<file path="config.mk">
export PLATFORM = asap7
export DESIGN_NAME = fir_sample_history
export DESIGN_NICKNAME = d
export VERILOG_FILES = /design/src/rtl/fir_sample_history.sv
export SDC_FILE = /design/constraint.sdc
export NUM_CORES = 1
export LEC_CHECK = 0
export BUFFER_PORTS_ARGS = -buffer_cell BUFx3_ASAP7_75t_R
export CORE_UTILIZATION = 55
export CORNER = BC
export CTS_BUF_LIST = BUFx2_ASAP7_75t_R BUFx4_ASAP7_75t_R BUFx8_ASAP7_75t_R
export DETAILED_ROUTE_END_ITERATION = 16
export HOLD_SLACK_MARGIN = 3.0
export PLACE_DENSITY = 0.7
export SYNTH_ARGS = -nofsm -noshare
export SYNTH_HDL_FRONTEND = slang
export SYNTH_SLANG_ARGS = --single-unit
</file>
<file path="constraint.sdc">
# times in ps, capacitances in fF
create_clock -name clk -period 564 [get_ports clk]
set_input_delay 56.4 -clock clk [delete_from_list [all_inputs] [get_ports clk]]
set_output_delay 56.4 -clock clk [all_outputs]
set_load 10 [all_outputs]
</file>
<file path="src/rtl/fir_sample_history.sv">
// Multichannel circular sample history for a time-multiplexed FIR MAC.
// Each accepted sample is stored, then the channel's full history streams out newest first.
module fir_sample_history #(
  parameter int unsigned N    = 8,
  parameter int unsigned TAPS = 32,
  parameter int unsigned CH   = 1,
  localparam int unsigned AW  = $clog2(TAPS),
  localparam int unsigned CW  = (CH > 1) ? $clog2(CH) : 1
) (
  input  logic          clk,
  input  logic          rst,
  input  logic          clr,
  input  logic          in_valid,
  output logic          in_ready,
  input  logic [CW-1:0] in_ch,
  input  logic [N-1:0]  in_data,
  output logic          out_valid,
  output logic [N-1:0]  out_data,
  output logic [AW-1:0] out_tap,
  output logic [CW-1:0] out_ch,
  output logic          out_last,
  output logic          err
);

  localparam int unsigned Depth = CH * TAPS;
  localparam int unsigned RAW   = $clog2(Depth);

  localparam logic [AW-1:0]  LastTap  = AW'(TAPS - 1);
  localparam logic [AW-1:0]  TapsMod  = AW'(TAPS);
  localparam logic [RAW-1:0] LastAddr = RAW'(Depth - 1);

  typedef enum logic [1:0] {StClear, StIdle, StStream} state_e;

  state_e state_q, state_d;

  logic [N-1:0]   mem [Depth];
  logic [AW-1:0]  wp_q [CH];
  logic [RAW-1:0] clr_addr_q;
  logic [CW-1:0]  ch_q;
  logic [AW-1:0]  base_q;
  logic [AW-1:0]  k_q;
  logic [N-1:0]   rd_q;
  logic           out_valid_q, out_last_q, err_q;
  logic [AW-1:0]  out_tap_q;
  logic [CW-1:0]  out_ch_q;

  logic           flush, ch_ok, accept, push, rd_en, wr_en;
  logic [CW-1:0]  wr_ch;
  logic [AW-1:0]  wp_cur, wp_next, rd_idx;
  logic [RAW-1:0] rd_addr, wr_addr;
  logic [N-1:0]   wr_data;

  assign flush    = rst | clr;
  assign in_ready = (state_q == StIdle);
  assign ch_ok    = 32'(in_ch) < CH;
  // Clamp so an out-of-range channel never indexes past the pointer array.
  assign wr_ch    = ch_ok ? in_ch : '0;
  assign accept   = !flush && in_valid && in_ready;
  assign push     = accept && ch_ok;
  assign wp_cur   = wp_q[wr_ch];
  assign wp_next  = (wp_cur == LastTap) ? '0 : wp_cur + 1'b1;

  // Modular (base - k) for any TAPS; the truncated TapsMod still wraps correctly.
  assign rd_idx  = (base_q >= k_q) ? base_q - k_q : base_q + TapsMod - k_q;
  assign rd_addr = RAW'(32'(ch_q) * TAPS + 32'(rd_idx));
  assign rd_en   = (state_q == StStream) && !flush;

  assign wr_en   = (state_q == StClear) || push;
  assign wr_addr = (state_q == StClear) ? clr_addr_q : RAW'(32'(wr_ch) * TAPS + 32'(wp_cur));
  assign wr_data = (state_q == StClear) ? '0 : in_data;

  always_comb begin
    state_d = state_q;
    case (state_q)
      StClear:  if (clr_addr_q == LastAddr) state_d = StIdle;
      StIdle:   if (push) state_d = StStream;
      StStream: if (k_q == LastTap) state_d = StIdle;
      default:  state_d = StClear;
    endcase
    if (flush) state_d = StClear;
  end

  always_ff @(posedge clk) begin
    if (rst) state_q <= StClear;
    else     state_q <= state_d;
  end

  always_ff @(posedge clk) begin
    if (wr_en) mem[wr_addr] <= wr_data;
  end

  always_ff @(posedge clk) begin
    if (flush)      rd_q <= '0;
    else if (rd_en) rd_q <= mem[rd_addr];
  end

  always_ff @(posedge clk) begin
    if (flush) begin
      clr_addr_q  <= '0;
      ch_q        <= '0;
      base_q      <= '0;
      k_q         <= '0;
      out_valid_q <= 1'b0;
      out_last_q  <= 1'b0;
      out_tap_q   <= '0;
      out_ch_q    <= '0;
      err_q       <= 1'b0;
      for (int i = 0; i < int'(CH); i++) wp_q[i] <= '0;
    end else begin
      if (state_q == StClear) clr_addr_q <= clr_addr_q + 1'b1;
      if (push) begin
        wp_q[wr_ch] <= wp_next;
        ch_q        <= in_ch;
        base_q      <= wp_cur;
        k_q         <= '0;
      end else if (state_q == StStream) begin
        k_q <= k_q + 1'b1;
      end
      out_valid_q <= rd_en;
      out_last_q  <= rd_en && (k_q == LastTap);
      err_q       <= accept && !ch_ok;
      if (rd_en) begin
        out_tap_q <= k_q;
        out_ch_q  <= ch_q;
      end
    end
  end

  assign out_valid = out_valid_q;
  assign out_data  = rd_q;
  assign out_tap   = out_tap_q;
  assign out_ch    = out_ch_q;
  assign out_last  = out_last_q;
  assign err       = err_q;

endmodule

</file>
<file path="asap7_excerpts/config.mk">
# Some lines of asap7/config.mk
# A value set with ?= is a default, which the design's own settings replace.
export DONT_USE_CELLS          = *x1p*_ASAP7* *xp*_ASAP7*
export DONT_USE_CELLS          += SDF* ICG*
export MIN_ROUTING_LAYER       ?= M2
export MIN_CLK_ROUTING_LAYER   ?= M4
export MAX_ROUTING_LAYER       ?= M7
</file>
<file path="asap7_excerpts/tech.lef">
# Some lines of asap7/lef/asap7_tech_1x_201209.lef
LAYER M1
  TYPE ROUTING ;
  DIRECTION VERTICAL ;
  PITCH 0.036 ;
  WIDTH 0.018 ;
END M1
LAYER M2
  TYPE ROUTING ;
  DIRECTION HORIZONTAL ;
  WIDTH 0.018 ;
  PITCH 0.045 0.036 ;
END M2
LAYER M3
  TYPE ROUTING ;
  DIRECTION VERTICAL ;
  PITCH 0.036 ;
  WIDTH 0.018 ;
END M3
LAYER M4
  TYPE ROUTING ;
  DIRECTION HORIZONTAL ;
  PITCH 0.048 ;
  WIDTH 0.024 ;
END M4
LAYER M5
  TYPE ROUTING ;
  DIRECTION VERTICAL ;
  PITCH 0.048 ;
  WIDTH 0.024 ;
END M5
LAYER M6
  TYPE ROUTING ;
  DIRECTION HORIZONTAL ;
  PITCH 0.064 ;
  WIDTH 0.032 ;
END M6
LAYER M7
  TYPE ROUTING ;
  DIRECTION VERTICAL ;
  PITCH 0.064 ;
  WIDTH 0.032 ;
  TYPE ROUTING ;
  DIRECTION VERTICAL ;
END M7
# Some lines of asap7/lef/asap7sc7p5t_28_R_1x_220121a.lef
SITE asap7sc7p5t
  CLASS CORE ;
  SIZE 0.054 BY 0.270 ;
END asap7sc7p5t
</file>
<file path="asap7_excerpts/setRC.tcl">
# Some lines of asap7/setRC.tcl
# kohm/um and fF/um, for estimates until the routed wires are extracted.
set_layer_rc -layer M2 -resistance 4.62311E-02 -capacitance 1.84542E-01
set_layer_rc -layer M3 -resistance 3.63251E-02 -capacitance 1.53955E-01
set_layer_rc -layer M4 -resistance 2.03083E-02 -capacitance 1.89434E-01
set_layer_rc -layer M5 -resistance 1.93005E-02 -capacitance 1.71593E-01
set_layer_rc -layer M6 -resistance 1.18619E-02 -capacitance 1.76146E-01
set_layer_rc -layer M7 -resistance 1.25311E-02 -capacitance 1.47030E-01
set_wire_rc -signal -resistance 3.23151E-02 -capacitance 1.73323E-01
set_wire_rc -clock -resistance 5.13971E-02 -capacitance 1.44549E-01
</file>
<file path="asap7_excerpts/cells.lib">
/* Excerpt of the cell library that the flow read, with its values unchanged. It holds, for a
   selection of cell families, the type with the most total area after synthesis (run 1). Some cells
   of the worst setup path after layout (run 1) are included. Delay tables are given for some arcs
   of that path, cut to the rows and columns near its slews and loads. Where several tables fit an
   arc's edges, the slowest sets its delay; tables that set no delay on this path are left out. The
   other tables are samples, cut to their first index points. All files have the units and
   conditions of the first. Everything else is left out. */
/* asap7/lib/NLDM/asap7sc7p5t_AO_RVT_FF_nldm_211120.lib.gz */
library (asap7sc7p5t_AO_RVT_FF_nldm_211120) {
  delay_model : table_lookup;
  capacitive_load_unit (1,ff);
  leakage_power_unit : "1pW";
  time_unit : "1ps";
  voltage_unit : "1V";
  nom_temperature : 0;
  nom_voltage : 0.77;
  operating_conditions (PVT_0P77V_0C) {
    process : 1;
    temperature : 0;
    voltage : 0.77;
  }
  lu_table_template (delay_template_7x7_x1) {
    variable_1 : input_net_transition;
    variable_2 : total_output_net_capacitance;
  }
  cell (AOI211x1_ASAP7_75t_R) {
    area : 0.17496;
    pin (Y) {
      direction : output;
      function : "(!A1 * !B * !C) + (!A2 * !B * !C)";
      timing () {
        related_pin : "A2";
        timing_sense : negative_unate;
        timing_type : combinational;
        cell_rise (delay_template_7x7_x1) {
          index_1 ("5, 10");
          index_2 ("0.72, 1.44, 2.88");
          values ( \
            "9.44511, 12.2701, 17.7861", \
            "10.3902, 13.2441, 18.8018" \
          );
        }
      }
    }
    pin (A1) {
      direction : input;
      capacitance : 0.91577;
    }
    pin (A2) {
      direction : input;
      capacitance : 0.997;
    }
    pin (B) {
      direction : input;
      capacitance : 0.975073;
    }
    pin (C) {
      direction : input;
      capacitance : 1.05968;
    }
  }
}
/* asap7/lib/NLDM/asap7sc7p5t_INVBUF_RVT_FF_nldm_220122.lib.gz */
library (asap7sc7p5t_INVBUF_RVT_FF_nldm_211120) {
  lu_table_template (delay_template_7x7_x1) {
    variable_1 : input_net_transition;
    variable_2 : total_output_net_capacitance;
  }
  cell (INVx2_ASAP7_75t_R) {
    area : 0.05832;
    pin (Y) {
      direction : output;
      function : "!A";
      timing () {
        related_pin : "A";
        timing_sense : negative_unate;
        timing_type : combinational;
        cell_fall (delay_template_7x7_x1) {
          index_1 ("40, 80");
          index_2 ("11.52, 23.04, 46.08");
          values ( \
            "26.9845, 40.8532, 67.3162", \
            "35.3561, 52.8341, 80.2448" \
          );
        }
      }
    }
    pin (A) {
      direction : input;
      capacitance : 1.32045;
    }
  }
}
/* asap7/lib/NLDM/asap7sc7p5t_OA_RVT_FF_nldm_211120.lib.gz */
library (asap7sc7p5t_OA_RVT_FF_nldm_211120) {
  cell (OA21x2_ASAP7_75t_R) {
    area : 0.10206;
    leakage_power () {
      value : 118.393;
    }
    pin (Y) {
      direction : output;
      function : "(A1 * B) + (A2 * B)";
    }
    pin (A1) {
      direction : input;
      capacitance : 0.618357;
    }
    pin (A2) {
      direction : input;
      capacitance : 0.64849;
    }
    pin (B) {
      direction : input;
      capacitance : 0.636321;
    }
  }
}
/* asap7/lib/NLDM/asap7sc7p5t_SIMPLE_RVT_FF_nldm_211120.lib.gz */
library (asap7sc7p5t_SIMPLE_RVT_FF_nldm_250407) {
  lu_table_template (delay_template_7x7) {
    variable_1 : input_net_transition;
    variable_2 : total_output_net_capacitance;
  }
  cell (AND2x2_ASAP7_75t_R) {
    area : 0.08748;
    pin (Y) {
      direction : output;
      function : "(A * B)";
      timing () {
        related_pin : "A";
        timing_sense : positive_unate;
        timing_type : combinational;
        cell_rise (delay_template_7x7) {
          index_1 ("10, 20");
          index_2 ("1.44, 2.88, 5.76, 11.52");
          values ( \
            "15.6383, 18.1461, 22.4705, 30.3905", \
            "17.3846, 19.9057, 24.2429, 32.1739" \
          );
        }
      }
    }
    pin (A) {
      direction : input;
      capacitance : 0.565527;
    }
    pin (B) {
      direction : input;
      capacitance : 0.577011;
    }
  }
  cell (AND3x1_ASAP7_75t_R) {
    area : 0.08748;
    cell_leakage_power : 64.4823;
    leakage_power () {
      value : 64.4823;
    }
    pin (Y) {
      direction : output;
      function : "(A * B * C)";
    }
    pin (A) {
      direction : input;
      capacitance : 0.653322;
    }
    pin (B) {
      direction : input;
      capacitance : 0.612447;
    }
    pin (C) {
      direction : input;
      capacitance : 0.645417;
    }
  }
  cell (FAx1_ASAP7_75t_R) {
    area : 0.20412;
    pin (CON) {
      direction : output;
      function : "(!A * !B) + (!A * !CI) + (!B * !CI)";
    }
    pin (SN) {
      direction : output;
      function : "(A * B * !CI) + (A * !B * CI) + (!A * B * CI) + (!A * !B * !CI)";
      timing () {
        related_pin : "CI";
        timing_sense : positive_unate;
        timing_type : combinational;
        when : "(A * !B)";
        cell_rise (delay_template_7x7) {
          index_1 ("10, 20");
          index_2 ("1.44, 2.88");
          values ( \
            "35.5693, 53.0608", \
            "38.3929, 56.0334" \
          );
        }
      }
    }
    pin (A) {
      direction : input;
      capacitance : 2.04328;
    }
    pin (B) {
      direction : input;
      capacitance : 2.24198;
    }
    pin (CI) {
      direction : input;
      capacitance : 1.65129;
    }
  }
  cell (NAND2x1_ASAP7_75t_R) {
    area : 0.08748;
    cell_leakage_power : 73.0228;
    leakage_power () {
      value : 73.0228;
    }
    pin (Y) {
      direction : output;
      function : "(!A) + (!B)";
    }
    pin (A) {
      direction : input;
      capacitance : 1.07898;
    }
    pin (B) {
      direction : input;
      capacitance : 1.08055;
    }
  }
}
/* asap7/lib/NLDM/asap7sc7p5t_SEQ_RVT_FF_nldm_220123.lib */
library (asap7sc7p5t_SEQ_RVT_FF_nldm_220123) {
  power_lut_template (passive_power_template_7x1) {
    variable_1 : input_transition_time;
  }
  cell (DFFHQNx1_ASAP7_75t_R) {
    area : 0.2916;
    leakage_power () {
      value : 150.698;
    }
    pin (QN) {
      direction : output;
      function : "IQN";
    }
    pin (CLK) {
      direction : input;
      capacitance : 0.52201;
      internal_power () {
        when : "(!D * !QN)";
        fall_power (passive_power_template_7x1) {
          index_1 ("5, 10");
          values ( \
            "0.729938, 0.724046" \
          );
        }
      }
    }
    pin (D) {
      direction : input;
      capacitance : 0.62135;
    }
    ff (IQN,IQNN) {
      clocked_on : "CLK";
      next_state : "!D";
    }
  }
}
</file>
=== Word-level counts from Yosys, hierarchy flattened ===
Memory sizes are Yosys's and may differ from the RTL's. A register that Yosys moved wholly into a read port is not among the register bits.
Index checks and enable logic that the tools add are counted.

* Register bits after elaboration: 27
* Bits in writable memories: 261
* Output and inout port bits: 18
* Memories: 2

* $add $sub $neg: 6
* Order comparisons: 1
* Eq/ne operators: 8
* Muxes and demuxes: 16
* Bitwise operators: 1
* Reductions and logical operators: 14

{| class="wikitable"
|+ Memories
! memory !! depth !! bits a word !! read ports !! clocked after Yosys merged registers in !! wr ports !! RTL line !! source
|-
| mem || 32 || 8 || 1 || 1 || 1 || 36 || <nowiki>logic [N-1:0] mem [Depth];</nowiki>
|-
| wp_q || 1 || 5 || 1 || 0 || 1 || 37 || <nowiki>logic [AW-1:0] wp_q [CH];</nowiki>
|}

{| class="wikitable"
|+ Operator list
! operator !! number
|-
| adder 5 x 1 -> 5 bit, second input constant || 3
|-
| equality test 5 bit, second input constant || 3
|-
| two-way mux 5 bit || 3
|-
| adder 1 x 5 -> 5 bit, first input constant || 2
|-
| two-way mux 1 bit || 8
|-
| two-way mux 8 bit || 1
|-
| logical AND 1 bit || 6
|-
| two-way mux 2 bit || 3
|-
| != test 2 x 1 -> 1 bit, second input constant || 3
|-
| one-hot mux 2 bit (3 select lines) || 1
|-
| OR reduction 5 bit || 1
|-
| subtractor 5 bit || 1
|-
| OR reduction 2 bit || 2
|-
| AND reduction 3 bit || 1
|-
| equality test 2 x 1 -> 1 bit, second input constant || 1
|-
| equality test 2 bit, second input constant || 1
|-
| logical NOT 1 bit || 2
|-
| logical NOT 2 bit || 1
|-
| logical OR 1 bit || 1
|-
| < comparator 1 bit, second input constant || 1
|-
| bitwise OR 1 bit || 1
|}

=== Logic depth before layout (Yosys ltp) ===
Gate-level depths: netlist (run 1).

* Depth in word-level cells: 10
* Depth in mapped cells: 13
* Gate-level depth less buffers: 12

=== Worst setup path before layout (run 1) ===
Ideal clock, no wire load.

* Kind: flip-flop to flip-flop
* From: reg k_q[0]
* To: reg rd_q[0], in the netlist out_data[0], read port of mem
* Library setup time: 15.0 ps
* Arrival: 309.9 ps
* Data required time: 549.0 ps
* Setup slack: 239.1 ps
* Cell stages (with the launch flop): 12
* Clock period less this slack: 324.9 ps
* Path through: DFFHQNx1 > INVx1 > AND2x2 > FAx1 > INVx1 > BUFx2 > BUFx2 > AND3x1 > OR4x1 > AOI22x1 > AND3x1 > OR3x1

* Cells in the longest elaborated chain, start to end: 2

{| class="wikitable"
|+ Ends and longest elaborated chain
! what !! RTL line !! source
|-
| from (decl) || 41 || <nowiki>logic [AW-1:0] k_q;</nowiki>
|-
| from (signal assigned) || 117 || <nowiki>k_q <= k_q + 1'b1;</nowiki>
|-
| subtractor 5 bit || 64 || <nowiki>assign rd_idx = (base_q >= k_q) ? base_q - k_q : base_q + TapsMod - k_q;</nowiki>
|-
| adder 1 x 5 -> 5 bit || 65 || <nowiki>assign rd_addr = RAW'(32'(ch_q) * TAPS + 32'(rd_idx));</nowiki>
|-
| to (decl) || 42 || <nowiki>logic [N-1:0] rd_q;</nowiki>
|}

Every way passes these cells.
A chain may end at the register's enable or synchronous reset.

=== Worst setup path in the final report (run 1) ===
* From: reg k_q[0]
* To: reg rd_q[7], in the netlist out_data[7], read port of mem

The elaborated chain is that of the path after synthesis.

=== Cells and area after synthesis (run 1), for the excerpt's cell types ===
{| class="wikitable"
|+ Instances and area
! library cell !! number !! area of all instances (um^2)
|-
| DFFHQNx1 || 296 || 86.314
|-
| AND3x1 || 276 || 24.144
|-
| NAND2x1 || 203 || 17.758
|-
| OA21x2 || 170 || 17.350
|-
| AND2x2 || 25 || 2.187
|-
| FAx1 || 2 || 0.408
|-
| AOI211x1 || 1 || 0.175
|-
| types not in the excerpt (26) || 552 || 50.461
|-
| all cells || 1525 || 198.798
|}

=== Worst setup path after layout (run 1), arc by arc ===
With extracted wires. A load is pins plus wire; the timer also models wire resistance, so a delay can differ from the table's value at that load.

* Kind: flip-flop to flip-flop
* Clock arrival at the launching flip-flop: 70.8 ps

{| class="wikitable"
|+ Arcs
! library cell !! arc !! edge in and out !! wire delay to the input (ps) !! input transition (ps) !! fanout !! output load (fF) !! cell delay (ps) !! arrival at the output (ps)
|-
| DFFHQNx1 || CLK->QN || rise->fall || 0.0 || 11.4 || 5 || 4.38 || 48.0 || 118.8
|-
| INVx1 || A->Y || fall->rise || 0.2 || 33.3 || 2 || 1.30 || 13.4 || 132.4
|-
| AND2x2 || A->Y || rise->rise || 0.1 || 16.1 || 2 || 2.99 || 19.3 || 151.7
|-
| FAx1 || CI->SN || rise->rise || 0.3 || 13.6 || 2 || 2.81 || 53.0 || 205.1
|-
| INVx2 || A->Y || rise->fall || 0.3 || 62.0 || 31 || 25.74 || 41.8 || 247.2
|-
| BUFx6f || A->Y || fall->fall || 17.5 || 97.1 || 60 || 48.97 || 38.4 || 303.1
|-
| AND2x2 || A->Y || fall->fall || 19.5 || 78.7 || 4 || 2.24 || 33.6 || 356.2
|-
| AO22x1 || A2->Y || fall->fall || 0.2 || 11.5 || 1 || 0.90 || 19.6 || 376.0
|-
| OR5x1 || C->Y || fall->fall || 0.1 || 9.0 || 1 || 0.73 || 30.5 || 406.7
|-
| AND4x1 || C->Y || fall->fall || 0.1 || 13.6 || 1 || 1.29 || 15.7 || 422.5
|-
| AOI211x1 || A2->Y || fall->rise || 0.2 || 9.2 || 1 || 0.75 || 10.3 || 433.0
|}

* Arrival: 433.1 ps
* Data required time: 621.4 ps
* Setup slack: 188.4 ps

==> results of run 1 <==
## kinds of logic after synthesis
kind of cell / synth area share
buffers and inverters: 0.0578
AOI/OAI and AO/OA: 0.175
adders and majority gates: 0.00271
DFF: 0.434
xor gates and xnor gates: 0.00887
and+or+nand+nor: 0.322
## metrics by stage
stage                     setup WS [ps]  total power (W)   util  area (um2)
after floorplan                     239         0.000963      -         199
after global placement              213         0.000971  0.549         197
after detailed placement            215         0.000972  0.549         197
after CTS                           210          0.00162  0.574         206
after global routing                190          0.00165  0.574         206
final                               188          0.00162  0.574         206
## synth_stat cells, drive strengths merged
master	n
OA22	1
DFFHQN	296
FA	2
AND3	276
AOI211	1
XOR2	3
AO22	4
INV	40
OR4	61
AND5	1
OA21	170
AOI21	4
NAND2	204
XNOR2	8
AO21	106
OAI21	3
AOI22	28
NOR2	101
MAJ	1
OR3	20
BUF	128
OR5	4
AND4	2
AO221	2
OA211	11
AND2	36
AO33	2
AO32	3
OAI22	1
OR2	6
## repair_timing
action	in CTS	in global routing
hold buffers	2	0
hold endpoints to repair	1	0
endpoints found under the setup margin	0	0
## final cells by class
| class | count | area, um2 | share of cell area |
|---|---|---|---|
| multi-input cells | 1061 | 101 | 0.491 |
| flip-flops and latches | 296 | 86.3 | 0.420 |
| clock buffers | 59 | 8.73 | 0.0425 |
| well taps | 140 | 4.08 | 0.0198 |
| repair buffers | 38 | 3.53 | 0.0172 |
| inverters | 40 | 1.76 | 0.00858 |
| clock inverters | 4 | 0.248 | 0.00121 |
## power breakdown
part	switching, W	internal (W)
clock	0.000286	0.000384
combinational	0.0000330	0.0000544
sequential	0.0000215	0.000838
## final timing paths
check	startpoint	to	slack [ps]	cells past startpoint
worst max-delay path	k_q[0]	out_data[7]	188	10
worst min-delay path	in_valid	err	8	3
worst max register to register	k_q[0]	out_data[7]	188	10
worst min register to register	ch_q	ch_q	42	2
## worst max-delay path, stage by stage, from the launching register on
cell and delay [ps]:
DFFHQNx1_ASAP7_75t_R 48, INVx1_ASAP7_75t_R 13, AND2x2_ASAP7_75t_R 19, FAx1_ASAP7_75t_R 53, INVx2_ASAP7_75t_R 42, BUFx6f_ASAP7_75t_R 38
AND2x2_ASAP7_75t_R 34, AO22x1_ASAP7_75t_R 20, OR5x1_ASAP7_75t_R 31, AND4x1_ASAP7_75t_R 16, AOI211x1_ASAP7_75t_R 10
## flip-flops by register name (all words and copies together) (netlist names)
name	cells
out_data	8
wp_q	5
err	1
out_valid	1
k_q	5
out_tap	5
out_ch	1
mem	256
state_q	2
out_last	1
ch_q	1
clr_addr_q	5
base_q	5
## layer usage
layer | GRT usage | wire (um) | vias up
M5 | 0.0163 | 71 | 0
M1 | - | - | 5158
M3 | 0.216 | 1920 | 673
M7 | 0 | 0 | -
M2 | 0.282 | 1730 | 7530
M6 | 0 | 0 | 0
M4 | 0.0200 | 316 | 77
==> flow_summary.yaml, run 1 <==
finish:
  finalNonFillerCells: 1638
  most_common_cell_after_layout_fill_and_taps_aside: "DFFHQNx1_ASAP7_75t_R"
  share_of_post_route_cells_with_drive_strength_above_1: 0.228
  nFillCells: 1832
  antennaDiodeCount: 0
  finish.net_count: 1488
  mostFrequentLayoutCells: "DFFHQNx1_ASAP7_75t_R (296), AND3x1_ASAP7_75t_R (276), NAND2x1_ASAP7_75t_R (203), OA21x2_ASAP7_75t_R (170), AO21x1_ASAP7_75t_R (106)"
  area.growth.synth_to_final_pct: 3.45
grt:
  grt_use_total: 0.109
  grt_pass1_wl_um: 6240
  maximum_number_of_pins_on_one_net_before_global_route_repair: 124
  number_of_global_route_vias_before_repair: 11700
  grt_remaining_overflow: 0
detailed_routing:
  avgViaCountPerCell: 8.20
  detail_route.iter0.violations: 320
  vias: 13400
  wl_um: 4040
  drt_pre_antenna_iters: 5
  ant_nets: 0
  wl_per_cell_um: 2.47
  post-route-drc-count: 0
clock_tree:
  cts_tree: "done"
  worst_skew_pair.late_latency_ps: 72
  clock-root-buffer: "BUFx4_ASAP7_75t_R"
  htree_levels: 2
  post_cts.repair.setup_buffers: 0
  numCtsBuffers: 36
  postCtsResizedCells: 0
  total_number_of_clock_tree_sinks: 296
  max-clock-path-buffers: 3
  clk_pin_slew_worst_paths_ps: 11
timing:
  tightestPinTransition_ps: 197
  whs_ps: 8.49
  grt_setup_unrepaired: "false"
  period_needed_ps: 376
  totalNegativeSetupSlack_ps: 0
  fmaxAchievable_ghz: 2.66
  final-hold-violation-count: 0
  finalSetupViolCount: 0
  min_period_over_period: 0.666
  timing.final.max_slew_violations: 0
  finClkSkew_ps: 6.50
  timing.max_slew.rel_slack: 0.384
floorplanning:
  floorplan.initialDensity: 0.555
  coreArea_um2: 358
  fp-row-count: 70
  die_width_um: 21.0
  io-pin-count: 31
  die_height_um: 21.0
  fp.dieArea_um2: 441
yosys:
  ys_seq_elements: 296
  mean_area_per_synthesized_cell_um2: 0.130
  post_synth_main_area_contributors: "DFFHQNx1_ASAP7_75t_R (43%), AND3x1_ASAP7_75t_R (12%), NAND2x1_ASAP7_75t_R (8.9%)"
  synth_area_leader_cell: "DFFHQNx1_ASAP7_75t_R"
  yosys.area.top_type_share: 0.434
  postSynthNetCount: 1540
  yosysWarnings: 1
  sequential_cell_area_fraction_in_the_yosys_report: 0.434
  count_of_distinct_cell_types_in_the_synthesized_netlist: 33
  synthesized_netlist_cell_count: 1525
  post_synth_instance_area_um2: 199
power:
  p_leak_nw: 146
  vdd.ir_drop.worst_v: 0.00197
  power_density_nw_per_um2: 7860
setup_path:
  critical_path_rt_ps: 621
  setup.worst_path.end_class: "flop"
  worst-endpoint-arrival_ps: 433
  worstSetupPathType: "flop to flop"
  cp-start-kind: "flop"
  crit_fanout: 60
place:
  place.gp.congestion: 0.606
  dp.final_hpwl_um: 2470
  dp.cells: 1573
  numPortBuffers: 30
min_path:
  min-delay-path-class: "input pin to flop"
run:
  drv.max_cap_violation_count: 0
status:
  outcome: "finished clean"
No activity file was read; power rests on OpenSTA's default activity.
==> inputs of run 2 (changes only) <==
--- a/config.mk
+++ b/config.mk
@@ -5,13 +5,14 @@
 export SDC_FILE = /design/constraint.sdc
 export NUM_CORES = 1
 export LEC_CHECK = 0
+export ABC_AREA = 1
 export BUFFER_PORTS_ARGS = -buffer_cell BUFx3_ASAP7_75t_R
 export CORE_UTILIZATION = 55
 export CORNER = BC
 export CTS_BUF_LIST = BUFx2_ASAP7_75t_R BUFx4_ASAP7_75t_R BUFx8_ASAP7_75t_R
 export DETAILED_ROUTE_END_ITERATION = 16
 export HOLD_SLACK_MARGIN = 3.0
-export PLACE_DENSITY = 0.7
+export PLACE_DENSITY = 0.72
 export SYNTH_ARGS = -nofsm -noshare
 export SYNTH_HDL_FRONTEND = slang
 export SYNTH_SLANG_ARGS = --single-unit
==> constraint.sdc (replaced) <==
# times in ps, capacitances in fF
create_clock -name clk -period 322 [get_ports clk]
set_input_delay 32.2 -clock clk [delete_from_list [all_inputs] [get_ports clk]]
set_output_delay 32.2 -clock clk [all_outputs]
set_load 10 [all_outputs]
==> flow_summary.yaml, run 2 <==
place:
  dp_slack_ps: 30.2
  dp.final_hpwl_um: 3310
  numPortBuffers: 30
  place.gp.congestion: 0.564
yosys:
  ys_seq_elements: 296
  yosysWarnings: 1
  count_of_distinct_cell_types_in_the_synthesized_netlist: 36
  asyncSetResetFlopFracSynth: 0
  postSynthNetCount: 1696
  mean_area_per_synthesized_cell_um2: 0.133
  most_common_flop_cell_mapped_by_yosys: "DFFHQNx1_ASAP7_75t_R"
  yosys.area.top_type_share: 0.386
  synth_top_cells_by_count: "DFFHQNx1_ASAP7_75t_R (296), OAI21x1_ASAP7_75t_R (296), AO21x1_ASAP7_75t_R (266)"
  post_synth_main_area_contributors: "DFFHQNx1_ASAP7_75t_R (39%), OAI21x1_ASAP7_75t_R (15%), AOI21x1_ASAP7_75t_R (11%)"
  synth_area_leader_cell: "DFFHQNx1_ASAP7_75t_R"
  synthesized_netlist_cell_count: 1681
  post_synth_instance_area_um2: 223
  sequential_cell_area_fraction_in_the_yosys_report: 0.386
finish:
  largest_register_ff_count: 256
  multiInputGateArea_um2: 121
  nFillCells: 2040
  antennaDiodeCount: 0
  share_of_post_route_cells_with_drive_strength_above_1: 0.159
  finish.net_count: 1702
  ff_latch_area_um2: 86.3
  area.growth.synth_to_final_pct: 5.42
  largest-register: "mem"
  mostFrequentLayoutCells: "OAI21x1_ASAP7_75t_R (296), DFFHQNx1_ASAP7_75t_R (296), AO21x1_ASAP7_75t_R (266), NAND2x1_ASAP7_75t_R (251), AOI21x1_ASAP7_75t_R (207)"
min_path:
  min-delay-path-class: "input pin to flop"
clock_tree:
  numCtsBuffers: 36
  clock-root-buffer: "BUFx4_ASAP7_75t_R"
  max-clock-path-buffers: 3
  worst_skew_pair.late_latency_ps: 73
  clk_pin_slew_worst_paths_ps: 12
  total_number_of_clock_tree_sinks: 296
  cts_tree: "done"
  htree_levels: 2
setup_path:
  critical_path_rt_ps: 380
  crit-reg2reg-capture: "mem[17][4]"
  setup.reg_to_reg.worst_slack_ps: 18
  setup_crit_start: "state_q[1]"
  crit_path_capture: "mem[17][4]"
  cp-start-kind: "flop"
  worstSetupPathType: "flop to flop"
  worst-endpoint-arrival_ps: 362
  setup.worst_path.end_class: "flop"
  crit_fanout: 30
  worst_r2r_path_depth: 10
  regToRegStartpoint: "state_q[1]"
timing:
  finalSetupViolCount: 0
  grt_setup_unrepaired: "false"
  final-hold-violation-count: 0
  period_needed_ps: 304
  finClkSkew_ps: 3.90
  timing.final.max_slew_violations: 0
  fmaxAchievable_ghz: 3.29
  finalWorstSetupSlack_ps: 17.9
  tightestPinTransition_ps: 135
  min_period_over_period: 0.945
  totalNegativeSetupSlack_ps: 0
  timing.max_slew.rel_slack: 0.578
detailed_routing:
  wl_um: 5050
  detail_route.iter0.violations: 294
  ant_nets: 0
  post-route-drc-count: 0
  wl_per_cell_um: 2.71
  detailroute.wirelength.m3_um: 2520
  dr_wl_m4_um: 497
  drt_pre_antenna_iters: 4
  vias: 15200
  avgViaCountPerCell: 8.20
  drt-m2-wl_um: 1930
floorplanning:
  die_height_um: 22.2
  fp.dieArea_um2: 491
  coreArea_um2: 401
  io-pin-count: 31
  fp-row-count: 74
  floorplan.initialDensity: 0.557
  die_width_um: 22.2
grt:
  grt_util_m2: 0.310
  top_usage_layer: "M2"
  grt_use_total: 0.125
  grt_pass1_wl_um: 7690
  m3_usage: 0.253
  grt_remaining_overflow: 0
  number_of_global_route_vias_before_repair: 13600
  grt_util_m4: 0.0227
  maximum_number_of_pins_on_one_net_before_global_route_repair: 48
power:
  vdd.ir_drop.worst_v: 0.00344
  p_leak_nw: 165
  power_density_nw_per_um2: 12200
run:
  drv.max_cap_violation_count: 0
status:
  outcome: "finished clean"
-- run 2: what timing repair did --
action / CTS / global route
gates resized for setup: 0 / 0
hold buffers: 11 / 2
endpoints found under the hold margin: 15 / 4
setup buffers: 0 / 0
-- run 2: metrics by stage --
stage | cell area, um2 | instances | total power [W] | utilization | hold slack (ps)
finish | 236 | 1860 | 0.00288 | 0.587 | 11.3
CTS | 235 | 1858 | 0.00288 | 0.587 | 3.71
floorplan | 223 | 1681 | 0.00171 | - | 32.3
detailed placement | 226 | 1784 | 0.00173 | 0.562 | 36.7
global placement | 226 | 1784 | 0.00173 | 0.562 | 35.8
global route | 236 | 1860 | 0.00294 | 0.587 | 5.60
-- run 2: worst min path at each step --
stage	slack [ps]	to	startpoint	depth (start not counted)
global route	6	mem[2][7]	in_data[7]	3
finish	11	mem[2][7]	in_data[7]	3
detailed placement	37	base_q[4]	base_q[4]	1
floorplan	32	err	in_ch	1
CTS	4	mem[24][4]	in_data[4]	4
global placement	36	base_q[4]	base_q[4]	1
-- run 2: report_power, final --
group / switching [W] / internal, W
logic: 0.000107 / 0.0000861
registers: 0.0000341 / 0.00146
clock network: 0.000510 / 0.000682
total: 0.000651 / 0.00223
-- run 2: critical path, cell delays in order, from the launching register on --
cell	delay (ps)
DFFHQNx1_ASAP7_75t_R	63
INVx5_ASAP7_75t_R	10
NOR2x2_ASAP7_75t_R	11
AND4x1_ASAP7_75t_R	46
INVx8_ASAP7_75t_R	12
AOI21x1_ASAP7_75t_R	18
NAND2x1_ASAP7_75t_R	14
INVx4_ASAP7_75t_R	22
BUFx3_ASAP7_75t_R	32
NAND2x2_ASAP7_75t_R	22
OAI21x1_ASAP7_75t_R	13
-- run 2: routing by layer --
metal  up-vias  part of all wire
M1        5723                 -
M2        8545              0.38
M3         890              0.50
M4          85             0.099
M5           0             0.019
M6           0                 0
M7           -                 0
-- run 2: kinds of logic after synthesis --
logic type / after synthesis / share of synthesized area
DFF: 296 / 0.386
buffers and inverters: 213 / 0.0710
AOI/OAI and AO/OA: 819 / 0.392
xor gates and xnor gates: 6 / 0.00431
adders and majority gates: 2 / 0.00183
and+or+nand+nor: 345 / 0.145
-- run 2: final cells by class --
class                      instances  share of cell area
clock buffer                      59              0.0375
clock inverter                     4            0.000990
inverter                          72              0.0149
multi-input combinational       1172               0.515
sequential                       296               0.366
tap                              148              0.0183
timing repair buffer             109              0.0471
==> inputs of run 3 (changes only) <==
==> constraint.sdc (replaced) <==
# times in ps, capacitances in fF
create_clock -name clk -period 322 [get_ports clk]
set_input_delay 64.4 -clock clk [delete_from_list [all_inputs] [get_ports clk]]
set_output_delay 64.4 -clock clk [all_outputs]
set_load 10 [all_outputs]
==> flow_summary.yaml, run 3 (synthesized netlist as in run 2, its figures left out) <==
status:
  outcome: "finished clean"
finish:
  share_of_post_route_cells_with_drive_strength_above_1: 0.157
  largest-register: "mem"
  mostFrequentLayoutCells: "OAI21x1_ASAP7_75t_R (296), DFFHQNx1_ASAP7_75t_R (296), AO21x1_ASAP7_75t_R (266), NAND2x1_ASAP7_75t_R (251), AOI21x1_ASAP7_75t_R (207)"
  area.growth.synth_to_final_pct: 5.28
  finish.net_count: 1697
  largest_register_ff_count: 256
  antennaDiodeCount: 0
timing:
  finalSetupViolCount: 0
  tightestPinTransition_ps: 169
  totalNegativeSetupSlack_ps: 0
  fmaxAchievable_ghz: 3.22
  finalWorstSetupSlack_ps: 11.7
  finClkSkew_ps: 6.03
  grt_setup_unrepaired: "false"
  timing.final.max_slew_violations: 0
  whs_ps: 13.0
  period_needed_ps: 310
  min_period_over_period: 0.964
  final-hold-violation-count: 0
  timing.max_slew.rel_slack: 0.471
floorplanning:
  io-pin-count: 31
  fp-row-count: 74
  fp.dieArea_um2: 491
  coreArea_um2: 401
  floorplan.initialDensity: 0.557
  die_height_um: 22.2
  die_width_um: 22.2
place:
  dp.final_hpwl_um: 3330
  dp_slack_ps: 22.4
  numPortBuffers: 30
  place.gp.congestion: 0.568
detailed_routing:
  ant_nets: 0
  post-route-drc-count: 0
  vias: 15300
  detail_route.iter0.violations: 278
  wl_um: 5000
  wl_per_cell_um: 2.70
  avgViaCountPerCell: 8.23
  drt_pre_antenna_iters: 3
clock_tree:
  htree_levels: 2
  cts_tree: "done"
  clk_pin_slew_worst_paths_ps: 12
  numCtsBuffers: 37
  worst_skew_pair.late_latency_ps: 75
  max-clock-path-buffers: 3
  total_number_of_clock_tree_sinks: 296
  clock-root-buffer: "BUFx4_ASAP7_75t_R"
  post_cts.repair.setup_buffers: 0
power:
  power_density_nw_per_um2: 12300
  p_leak_nw: 165
  design_power_total_w: 0.00289
  vdd.ir_drop.worst_v: 0.00421
setup_path:
  cp-start-kind: "flop"
  setup.worst_path.end_class: "flop"
  timing.critical_path.slowest_cell_delay_ps: 65
  worstSetupPathType: "flop to flop"
  cp_cell_sequence: "AND2x4 -> INVx3 -> AO21x1 -> INVx2 -> AND3x1 -> BUFx3 -> NAND2x2 -> OAI21x1"
  critical_path_rt_ps: 381
  critPathBufInv: 3
  crit_fanout: 34
  regToRegStartpoint: "state_q[0]"
  cell_with_the_largest_stage_delay_on_the_worst_path: "DFFHQNx1_ASAP7_75t_R"
  worst-endpoint-arrival_ps: 369
  family_with_the_most_delay_on_the_worst_path: "simple AND/OR/NAND/NOR gates"
  setup_crit_start: "state_q[0]"
grt:
  grt_use_total: 0.124
  number_of_global_route_vias_before_repair: 13600
  grt_pass1_wl_um: 7640
  grt_remaining_overflow: 0
  maximum_number_of_pins_on_one_net_before_global_route_repair: 60
run:
  drv.max_cap_violation_count: 0
min_path:
  hp-start: "in_valid"
  min-delay-path-class: "input pin to flop"
run 3: cell count changes in the layout (fill, tap and decap cells not counted), sizes merged:
cell / change
INV: +1
CKINVDC: +1
BUF: -8
run 3: area by class of cell:
cell class / instances / area (um2)
inverter: 72 / 3.50
clock buffer: 57 / 8.69
timing repair buffer: 103 / 10.5
sequential: 296 / 86.3
multi-input combinational: 1172 / 121
clock inverter: 6 / 0.656
tap: 148 / 4.32
fill: 2088 / 166
run 3: metal layers:
metal	vias up	GRT usage	wire, um
M7	-	0	0
M6	0	0	0
M5	0	0.0226	90
M4	90	0.0226	476
M3	846	0.255	2520
M2	8615	0.302	1910
M1	5712	-	-
run 3: power by group:
| group | switching, W | total [W] | leakage [nW] | internal [W] |
|---|---|---|---|---|
| combinational | 0.000105 | 0.000188 | 118 | 0.0000828 |
| sequential | 0.0000343 | 0.00150 | 40.3 | 0.00146 |
| clock | 0.000522 | 0.00120 | 7.61 | 0.000680 |
| total | 0.000662 | 0.00289 | 165 | 0.00223 |
run 3: timing repair:
| item | in CTS | in global routing |
|---|---|---|
| resized for setup | 0 | 0 |
| hold endpoints to repair | 1 | 0 |
| hold buffers | 2 | 0 |
run 3: worst paths after layout:
path | endpoint | slack (ps) | depth (start not counted)
worst max-delay path | mem[17][3] | 12 | 8
worst max register to register | mem[17][3] | 12 | 8
worst min register to register | base_q[4] | 36 | 1
worst min-delay path | err | 13 | 3
run 3: worst register-to-register path, stage by stage, from the launching register on:
cell and delay, ps:
DFFHQNx1_ASAP7_75t_R 65, AND2x4_ASAP7_75t_R 28, INVx3_ASAP7_75t_R 24, AO21x1_ASAP7_75t_R 38, INVx2_ASAP7_75t_R 19, AND3x1_ASAP7_75t_R 28
BUFx3_ASAP7_75t_R 37, NAND2x2_ASAP7_75t_R 40, OAI21x1_ASAP7_75t_R 15
run 3: through the flow:
step	utilization	instances	cell area, um2
after floorplan	-	1681	223
after global placement	0.563	1789	226
after detailed placement	0.563	1789	226
after CTS	0.586	1854	235
after global routing	0.586	1854	235
final	0.586	1854	235
